`config.mk`:
```
export PLATFORM = asap7
export DESIGN_NAME = alu8
export DESIGN_NICKNAME = d
export VERILOG_FILES = /design/src/rtl/alu_pkg.sv /design/src/rtl/alu8.sv
export SDC_FILE = /design/constraint.sdc
export NUM_CORES = 1
export LEC_CHECK = 0
export ABC_AREA = 0
export BUFFER_PORTS_ARGS = -buffer_cell BUFx2_ASAP7_75t_R
export CAP_MARGIN = 20
export CORE_UTILIZATION = 61
export CORNER = WC
export DETAILED_ROUTE_END_ITERATION = 12
export PLACE_DENSITY = 0.87
export SYNTH_ARGS = -nofsm -noshare
export SYNTH_HDL_FRONTEND = slang
export SYNTH_SLANG_ARGS = --single-unit
```
`constraint.sdc`:
```
# times in ps, capacitances in fF
create_clock -name vclk -period 1936
set_input_delay 193.6 -clock vclk [all_inputs]
set_output_delay 193.6 -clock vclk [all_outputs]
set_load 10 [all_outputs]
```
`src/rtl/alu_pkg.sv`:
```
// Shared definitions for the 8-bit ALU and the 16-bit op sequencer that reuses it.
package alu_pkg;

  localparam logic [4:0] ALU_ADD  = 5'd0;
  localparam logic [4:0] ALU_ADC  = 5'd1;
  localparam logic [4:0] ALU_SUB  = 5'd2;
  localparam logic [4:0] ALU_SBC  = 5'd3;
  localparam logic [4:0] ALU_AND  = 5'd4;
  localparam logic [4:0] ALU_XOR  = 5'd5;
  localparam logic [4:0] ALU_OR   = 5'd6;
  localparam logic [4:0] ALU_CP   = 5'd7;
  localparam logic [4:0] ALU_INC  = 5'd8;
  localparam logic [4:0] ALU_DEC  = 5'd9;
  localparam logic [4:0] ALU_RLC  = 5'd10;
  localparam logic [4:0] ALU_RRC  = 5'd11;
  localparam logic [4:0] ALU_RL   = 5'd12;
  localparam logic [4:0] ALU_RR   = 5'd13;
  localparam logic [4:0] ALU_SLA  = 5'd14;
  localparam logic [4:0] ALU_SRA  = 5'd15;
  localparam logic [4:0] ALU_SWAP = 5'd16;
  localparam logic [4:0] ALU_SRL  = 5'd17;
  localparam logic [4:0] ALU_BIT  = 5'd18;
  localparam logic [4:0] ALU_RES  = 5'd19;
  localparam logic [4:0] ALU_SET  = 5'd20;

  localparam int FLAG_Z = 7;
  localparam int FLAG_N = 6;
  localparam int FLAG_H = 5;
  localparam int FLAG_C = 4;

  localparam logic [7:0] F_Z  = 8'h80;
  localparam logic [7:0] F_C  = 8'h10;
  localparam logic [7:0] F_HC = 8'h30;

  typedef enum logic [1:0] {OP16_ADD, OP16_ADD_SP, OP16_INC, OP16_DEC} op16_e;
  typedef enum logic [1:0] {ST_IDLE, ST_LO, ST_HI, ST_DONE} seq_state_e;

endpackage

```
`src/rtl/alu8.sv`:
```
// SM83 8-bit ALU, purely combinational. BIT/RES/SET take the bit index from regB[2:0].
module alu8
  import alu_pkg::*;
(
  input  logic [7:0] regA,
  input  logic [7:0] regB,
  input  logic [4:0] opcode,
  input  logic [7:0] flagsIn,
  output logic [7:0] res,
  output logic [7:0] flagsOut
);
  logic       cin;
  logic [8:0] wide;
  logic [4:0] nib;
  logic [7:0] mask;

  always_comb begin
    res      = regA;
    flagsOut = flagsIn;
    cin      = ((opcode == ALU_ADC) || (opcode == ALU_SBC)) && flagsIn[FLAG_C];
    wide     = '0;
    nib      = '0;
    mask     = 8'h01 << regB[2:0];
    case (opcode)
      ALU_ADD, ALU_ADC: begin
        wide = {1'b0, regA} + {1'b0, regB} + {8'b0, cin};
        nib  = {1'b0, regA[3:0]} + {1'b0, regB[3:0]} + {4'b0, cin};
        res  = wide[7:0];
        flagsOut[7:4] = {wide[7:0] == 8'h00, 1'b0, nib[4], wide[8]};
      end
      ALU_SUB, ALU_SBC, ALU_CP: begin
        wide = {1'b0, regA} - {1'b0, regB} - {8'b0, cin};
        nib  = {1'b0, regA[3:0]} - {1'b0, regB[3:0]} - {4'b0, cin};
        if (opcode != ALU_CP) res = wide[7:0];
        flagsOut[7:4] = {wide[7:0] == 8'h00, 1'b1, nib[4], wide[8]};
      end
      ALU_AND: begin res = regA & regB; flagsOut[7:4] = {res == 8'h00, 3'b010}; end
      ALU_XOR: begin res = regA ^ regB; flagsOut[7:4] = {res == 8'h00, 3'b000}; end
      ALU_OR:  begin res = regA | regB; flagsOut[7:4] = {res == 8'h00, 3'b000}; end
      ALU_INC: begin
        res = regA + 8'h01;
        flagsOut[7:5] = {res == 8'h00, 1'b0, regA[3:0] == 4'hF};
      end
      ALU_DEC: begin
        res = regA - 8'h01;
        flagsOut[7:5] = {res == 8'h00, 1'b1, regA[3:0] == 4'h0};
      end
      ALU_RLC:  begin res = {regA[6:0], regA[7]};          flagsOut[7:4] = {res == 8'h00, 2'b00, regA[7]}; end
      ALU_RRC:  begin res = {regA[0], regA[7:1]};          flagsOut[7:4] = {res == 8'h00, 2'b00, regA[0]}; end
      ALU_RL:   begin res = {regA[6:0], flagsIn[FLAG_C]};  flagsOut[7:4] = {res == 8'h00, 2'b00, regA[7]}; end
      ALU_RR:   begin res = {flagsIn[FLAG_C], regA[7:1]};  flagsOut[7:4] = {res == 8'h00, 2'b00, regA[0]}; end
      ALU_SLA:  begin res = {regA[6:0], 1'b0};             flagsOut[7:4] = {res == 8'h00, 2'b00, regA[7]}; end
      ALU_SRA:  begin res = {regA[7], regA[7:1]};          flagsOut[7:4] = {res == 8'h00, 2'b00, regA[0]}; end
      ALU_SWAP: begin res = {regA[3:0], regA[7:4]};        flagsOut[7:4] = {res == 8'h00, 3'b000}; end
      ALU_SRL:  begin res = {1'b0, regA[7:1]};             flagsOut[7:4] = {res == 8'h00, 2'b00, regA[0]}; end
      ALU_BIT:  flagsOut[7:5] = {(regA & mask) == 8'h00, 2'b01};
      ALU_RES:  res = regA & ~mask;
      ALU_SET:  res = regA | mask;
      default: ;
    endcase
  end
endmodule

```
==> results of run 1 <==
## per-layer routing
layer,track usage,up-vias
M4,0.0435,80
M5,0.0323,6
M6,0,0
M3,0.268,570
M7,0,-
M2,0.320,2064
M1,-,1472
## cell type report
class	instances	share of cell area
Multi-Input combinational cell	326	0.864
Timing Repair Buffer	37	0.0647
Tap cell	58	0.0406
Inverter	29	0.0304
## worst paths after layout
kind,startpoint,to
worst min-delay path,flagsIn[1],flagsOut[1]
worst max-delay path,opcode[0],flagsOut[7]
## per-stage QoR
step           setup WS (ps)  utilization  hold slack [ps]
6_report                 884        0.657              387
3_5_place_dp             894        0.657              387
5_1_grt                  868        0.657              387
3_3_place_gp             905        0.657              387
4_1_cts                  894        0.657              387
2_1_floorplan            920            -              436
## power by group
part	internal, uW	switching, uW
sequential	0	0
combinational	9.64	13.0
clock	0	0
total	9.64	13.0
## kinds of logic (layout without fill, tap and decap cells)
logic type	count (synthesis)	in the layout	share of synthesized area
adder cells (fa/ha/maj)	11	11	0.0426
buffers and inverters	72	66	0.116
AO/OA/AOI/OAI	128	128	0.359
XOR/XNOR	32	32	0.127
AND/OR/NAND/NOR	155	155	0.356
## cells in the final DEF, fill, tap and decap left out, drive strengths merged, types with 11 or more instances in the layout
cell | synthesis | layout
XNOR2 | 26 | 26
AO32 | 24 | 24
AO21 | 31 | 31
AND3 | 24 | 24
NAND2 | 24 | 24
AND4 | 11 | 11
BUF | 43 | 37
AND2 | 25 | 25
INV | 29 | 29
NOR2 | 12 | 12
OR4 | 15 | 15
OR3 | 18 | 18
AO221 | 14 | 14
OA21 | 27 | 27
==> metrics.csv, run 1 <==
metric,value,unit
maxcap violations,0,
detailed placer's ending HPWL,882,um
Rel. slew slack,0.532,
DR vias,4192,
Site Rows,29,
static leakage,0.456,uW
Worst EP arrival,858,ps
WL M4,252,um
endpoints failing hold,0,
final slew viol count,0,
cells after synthesis,398,
Crit path largest cell delay,79,ps
PwrDens,553,nW/um2
cell family with most CP delay,simple AND/OR/NAND/NOR gates,
filler-free cell count of the finished design,450,
core region area,63.4,um2
leading area contributor after synthesis,XNOR2x2,
Cells on Worst Hold Path,0,
starting density of the core,0.643,
setup TNS,0,ps
die outline height,10.2,um
Pwr Total,23.1,uW
num sequential,0,
# setup viols final,0,
M3 WL post-DR,544,um
minimum clock period,1052,ps
CP Class,input port to output port,
Mapped Nets,431,
Synth Cell Area,40.8,um2
dpl cells,450,
ANT cells,0,
Post-synth top cells,"BUFx2, AO21x1, INVx1",
vias in the first global route,3615,
Area after DPL,41.7,um2
Vias/cell,9.32,
first-pass GRT wire length,1810,um
GPL Wtd Cong,0.668,
Post-CTS Setup Inserts,0,
Critical Path Fanout Max,12,
Multi-input gate area,36.0,um2
fmax,951,MHz
Total Routing Usage GR,0.137,
synth warn,1,
post-CTS sizing,0,
fin crit share,0.543,
top sig layer,M6,
status,finished clean,
Sequential cell area,0,um2
post-route cell area,41.7,um2
Die ar.,103,um2
die width,10.2,um
final WL,1190,um
Max IR drop VDD,0.114,mV
Critical path buffers and inverters,4,
pin count of the biggest net entering global routing,23,
routed length per instance,2.64,um
WP depth,13,
synth top area cells,"XNOR2x2, AO32x1, OA21x2",
count of clock buffers in the final design,0,
crit path launch type,input port,
Worst Path Required,1742,ps
critical-path cell list,BUFx2 > INVx1 > OR5x1 > FAx1 > FAx1 > INVx1 > MAJx2 > MAJx2 > XNOR2x2 > OR5x1 > OR3x1 > NAND3x1 > BUFx2,
Syn Area/Cell,0.102,um2
Area Overhead vs Synth,2.33,%
register area share after synthesis,0,
hold_buf cts,0,
unrepaired setup endpoints after global routing,no,
port bufs,37,
final net count,427,
most numerous cell in the Yosys netlist,BUFx2,
CP Capture Type,output port,
grt total ovfl,0,
DRT iter0 DRCs,172,
share of cells above drive strength 1,0.390,
final antenna-violating net count,0,
post-synth top area share,0.0905,
number of library cell types mapped by synthesis,36,
Fillers,375,
DRT M2 WL,326,um
Detailed Routing Iterations Pass 1,4,
min-delay worst type,input port to output port,
Post-route DRC,0,
critical path's slowest cell,OR5x1,
worst-margin pin slew,150,ps
I/O pin count,45,
Power figures use the tool's default switching activity.
==> run 2, diff against run 1 <==
Settings changed: ABC_AREA 0 to 1, CORE_UTILIZATION 61 to 56, PLACE_DENSITY 0.87 to 0.83.
Clock period 1936 ps to 955 ps, I/O delays scaled along.
==> run 2 against run 1 <==
Net effect:
- via count up 4.9%
- wire length is 7.2% higher
- setup slack worse by 750 ps
- design area increased by 30%
- synthesized cell count grew 28%
- flip-flop and latch count unchanged
- largest cell class unchanged
- global-route usage decreased by 2.3 points
- highest routed layer is now M5
- die area rose by 30%
- critical path depth grew 4
- power increased by 140%
==> metrics.csv, run 2 <==
metric,value,unit,change
num sequential,0,,unchanged
DRT iter0 DRCs,55,,-68%
Sequential cell area,0,um2,unchanged
Post-CTS Setup Inserts,0,,unchanged
number of library cell types mapped by synthesis,43,,+19%
final WL,1280,um,+7.2%
PwrDens,1010,nW/um2,+82%
M3 WL post-DR,653,um,+20%
GPL Wtd Cong,0.685,,+2.5%
Syn Area/Cell,0.101,um2,-0.93%
Max IR drop VDD,0.260,mV,+130%
status,finished clean,,
DRT M2 WL,398,um,+22%
Mapped Nets,544,,+26%
vias in the first global route,4104,,+14%
Synth Cell Area,51.8,um2,+27%
first-pass GRT wire length,2020,um,+11%
leading area contributor after synthesis,NOR2x1,,
Crit path largest cell delay,62,ps,-18 ps
Critical path buffers and inverters,4,,unchanged
final antenna-violating net count,0,,unchanged
share of cells above drive strength 1,0.273,,-0.117
Total Routing Usage GR,0.114,,-0.0232
detailed placer's ending HPWL,1080,um,+23%
count of clock buffers in the final design,0,,unchanged
synth top area cells,"NOR2x1, NAND2x1, AOI21x1",,
die outline height,11.6,um,+14%
CP Capture Type,output port,,
unrepaired setup endpoints after global routing,no,,
# setup viols final,0,,unchanged
"commonest cells after routing, fill and taps aside","NOR2x1, NAND2x1, INVx1",,
final slew viol count,0,,unchanged
Worst EP arrival,726,ps,-132 ps
crit-path most repeated cell,NOR2x1,,
cell family with most CP delay,simple AND/OR/NAND/NOR gates,,
Critical Path Fanout Max,8,,-4
CP Class,input port to output port,,
Post-synth top cells,"NOR2x1, NAND2x1, INVx1",,
final net count,562,,+32%
register area share after synthesis,0,,unchanged
synth warn,1,,unchanged
Vias/cell,7.37,,-21%
"worst slack, placed",141,ps,-754 ps
fin crit share,0.860,,
port bufs,37,,unchanged
Detailed Routing Iterations Pass 1,4,,unchanged
top sig layer,M5,,
Site Rows,35,,+21%
Worst Path Required,860,ps,-883 ps
ANT cells,0,,unchanged
crit path launch type,input port,,
routed length per instance,2.14,um,-19%
WL M4,179,um,-29%
most numerous cell in the Yosys netlist,NOR2x1,,
DR vias,4397,,+4.9%
static leakage,0.568,uW,+25%
critical path's slowest cell,FAx1,,
core region area,90.3,um2,+42%
worst-margin pin slew,149,ps,-0.974 ps
grt total ovfl,0,,unchanged
Post-route DRC,0,,unchanged
setup TNS,0,ps,unchanged
endpoints failing hold,0,,unchanged
Area Overhead vs Synth,4.67,%,
worst hold margin,191,ps,-196 ps
fmax,1220,MHz,
starting density of the core,0.574,,-0.0687
die width,11.6,um,+14%
critical-path cell list,BUFx2 > NOR2x2 > AND2x2 > INVx1 > OR3x1 > FAx1 > FAx1 > INVx1 > XOR2x2 > NOR2x1 > NAND2x1 > NOR2x1 > NAND3x1 > NOR2x1 > NOR2x1 > AOI21x1 > BUFx2,,
"leading cell type in the layout, fill and taps excluded",NOR2x1,,
setup ws final,134,ps,-750 ps
hold_buf cts,0,,unchanged
post-synth top area share,0.149,,+0.0580
Rel. slew slack,0.535,,+0.00304
cells after synthesis,511,,+28%
maxcap violations,0,,unchanged
Die ar.,135,um2,+30%
pin count of the biggest net entering global routing,16,,-30%
min-delay worst type,input port to output port,,
I/O pin count,45,,unchanged
minimum clock period,821,ps,
post-CTS sizing,0,,unchanged
==> run 2: routing by layer <==
layer	vias up	global-route usage
M7	-	0
M6	0	0
M5	0	0.0184
M4	63	0.0251
M3	388	0.247
M2	2252	0.256
M1	1694	-
==> run 2: area by class of cell <==
class                      instances  area (um2)
multi-input combinational        421        46.1
timing repair buffer              38        2.77
inverter                          68        3.32
tap                               70        2.04
fill                             524        36.1
==> run 2: cells by family after synthesis <==
kind of cell               after synthesis  share of synthesized area
adders and majority gates                6                     0.0208
buffers and inverters                   90                      0.110
xor gates and xnor gates                24                     0.0743
and+or+nand+nor                        270                      0.523
AOI/OAI and AO/OA                      121                      0.271
==> run 2: final timing paths <==
path / slack (ps) / cells after the start / start / endpoint
worst max-delay path: 134 / 17 / opcode[2] / flagsOut[7]
worst min-delay path: 191 / 0 / flagsIn[0] / flagsOut[0]
==> run 2: report_power, final <==
group	total (uW)	switching, uW	leakage, uW	internal (uW)
Clock	0	0	0	0
Sequential	0	0	0	0
Combinational	54.5	35.5	0.568	18.5
Total	54.5	35.5	0.568	18.5
==> run 2: stage by stage <==
step / cells / util / total power (uW) / cell area (um2)
floorplan: 511 / - / 48.1 / 51.8
global placement: 597 / 0.601 / 53.7 / 54.3
detailed placement: 597 / 0.601 / 54.1 / 54.3
CTS: 597 / 0.601 / 54.2 / 54.3
global route: 597 / 0.601 / 56.3 / 54.3
finish: 597 / 0.601 / 54.5 / 54.3
==> run 3, diff against run 2 <==
==> constraint.sdc (replaced) <==
# times in ps, capacitances in fF
create_clock -name vclk -period 955
set_input_delay 0 -clock vclk [all_inputs]
set_output_delay 0 -clock vclk [all_outputs]
set_load 10 [all_outputs]
==> run 3 against run 2 <==
Net effect:
- setup slack better by 190 ps
- utilization down 0.081 points
- via count up 0.98%
- worst hold slack worse by 190 ps
- sequential share of layout area unchanged
- cell count down 0.17%
- combinational power about the same
- die area unchanged
- maximum frequency up 30%
- first-iteration DRC count up 67%
- power up 0.20%
==> metrics.csv, run 3 (synthesis gave the netlist of run 2 again) <==
metric,value,unit,change
ANT cells,0,,unchanged
Area Overhead vs Synth,4.53,%,
Detailed Routing Iterations Pass 1,4,,unchanged
PwrDens,1010,nW/um2,+0.34%
Net Sw Frac,0.652,,+0.00140
die outline height,11.6,um,unchanged
final antenna-violating net count,0,,unchanged
Fillers,495,,-5.5%
setup ws final,322,ps,+189 ps
final slew viol count,0,,unchanged
Multi-input gate area,46.1,um2,unchanged
crit path launch type,input port,,
CP Class,input port to output port,,
crit-path most repeated cell,NOR2x1,,
num sequential,0,,unchanged
DRT M2 WL,419,um,+5.3%
starting density of the core,0.574,,unchanged
pin count of the biggest net entering global routing,17,,+1
port bufs,37,,unchanged
Die ar.,135,um2,unchanged
filler-free cell count of the finished design,596,,-0.17%
DR vias,4440,,+0.98%
share of cells above drive strength 1,0.272,,-0.00138
# setup viols final,0,,unchanged
CP Capture Type,output port,,
critical path's slowest cell,FAx1,,
Post-CTS Setup Inserts,0,,unchanged
Worst Path Required,955,ps,+95 ps
Sequential cell area,0,um2,unchanged
vias in the first global route,4134,,+0.73%
Clock Power Share,0,,unchanged
Total Routing Usage GR,0.115,,+0.00114
"commonest cells after routing, fill and taps aside","NOR2x1, NAND2x1, INVx1",,
fmax,1580,MHz,+30%
I/O pin count,45,,unchanged
fin crit share,0.663,,-0.198
GPL Wtd Cong,0.683,,-0.22%
M3 WL post-DR,657,um,+0.61%
internal power,18.4,uW,-0.20%
"leading cell type in the layout, fill and taps excluded",NOR2x1,,
routed length per instance,2.19,um,+2.4%
Worst EP arrival,633,ps,-93 ps
core region area,90.3,um2,unchanged
dpl cells,596,,-0.17%
Seq pwr share,0,,unchanged
Comb pwr share,1.000,,about the same
Post-route DRC,0,,unchanged
post-CTS sizing,0,,unchanged
detailed placer's ending HPWL,1100,um,+1.6%
Area after DPL,54.2,um2,-0.13%
count of clock buffers in the final design,0,,unchanged
worst hold margin,0.202,ps,-191 ps
Vias/cell,7.45,,+1.1%
WL M4,172,um,-3.9%
Critical path buffers and inverters,4,,unchanged
first-pass GRT wire length,2030,um,+0.89%
Site Rows,35,,unchanged
setup TNS,0,ps,unchanged
Critical Path Fanout Max,8,,unchanged
final WL,1300,um,+2.3%
cell family with most CP delay,simple AND/OR/NAND/NOR gates,,
status,finished clean,,
Max IR drop VDD,0.273,mV,+4.9%
Crit path largest cell delay,61,ps,about the same
HP Start,flagsIn[0],,
die width,11.6,um,unchanged
maxcap violations,0,,unchanged
Psw,35.7,uW,+0.42%
DRT iter0 DRCs,92,,+67%
endpoints failing hold,0,,unchanged
final net count,561,,-0.18%
worst-margin pin slew,149,ps,-0.322 ps
grt total ovfl,0,,unchanged
post-route cell area,54.2,um2,-0.13%
"worst slack, placed",328,ps,+188 ps
CP startpoint,opcode[2],,
hold_buf cts,0,,unchanged
critical-path cell list,BUFx2 > NOR2x2 > AND2x2 > INVx1 > OR3x1 > FAx1 > FAx1 > INVx1 > XOR2x2 > NOR2x1 > NAND2x1 > NOR2x1 > NAND3x1 > NOR2x1 > NOR2x1 > AOI21x1 > BUFx2,,
unrepaired setup endpoints after global routing,no,,
Rel. slew slack,0.536,,+0.00101
static leakage,0.567,uW,-0.17%
min-delay worst type,input port to output port,,
minimum clock period,633,ps,-189 ps
run 3: path summary, 6_finish.rpt:
kind	end	slack, ps	cells after the start
max	flagsOut[7]	322	17
min	flagsOut[0]	0.2	0
run 3: area by class of cell:
cell class                 count  share of cell area
timing repair buffer          37              0.0498
tap                           70              0.0377
multi-input combinational    421               0.851
inverter                      68              0.0614
run 3: per-layer routing:
metal  up-vias  part of all wire  GRT usage
M1        1692                 -          -
M2        2319              0.32      0.262
M3         374              0.50      0.249
M4          55              0.13     0.0148
M5           0             0.041     0.0260
M6           0                 0          0
M7           -                 0          0
run 3: metrics by stage:
stage / utilization / power [uW]
after floorplan: - / 48.1
after global placement: 0.600 / 53.6
after detailed placement: 0.600 / 54.1
after CTS: 0.600 / 54.3
after global routing: 0.600 / 56.3
final: 0.600 / 54.7
run 3: power groups by stage:
stage / Combinational, uW / Clock, uW / Sequential (uW)
2_1_floorplan: 48.1 / 0 / 0
3_3_place_gp: 53.6 / 0 / 0
5_1_grt: 56.3 / 0 / 0
4_1_cts: 54.3 / 0 / 0
3_5_place_dp: 54.1 / 0 / 0
6_report: 54.7 / 0 / 0
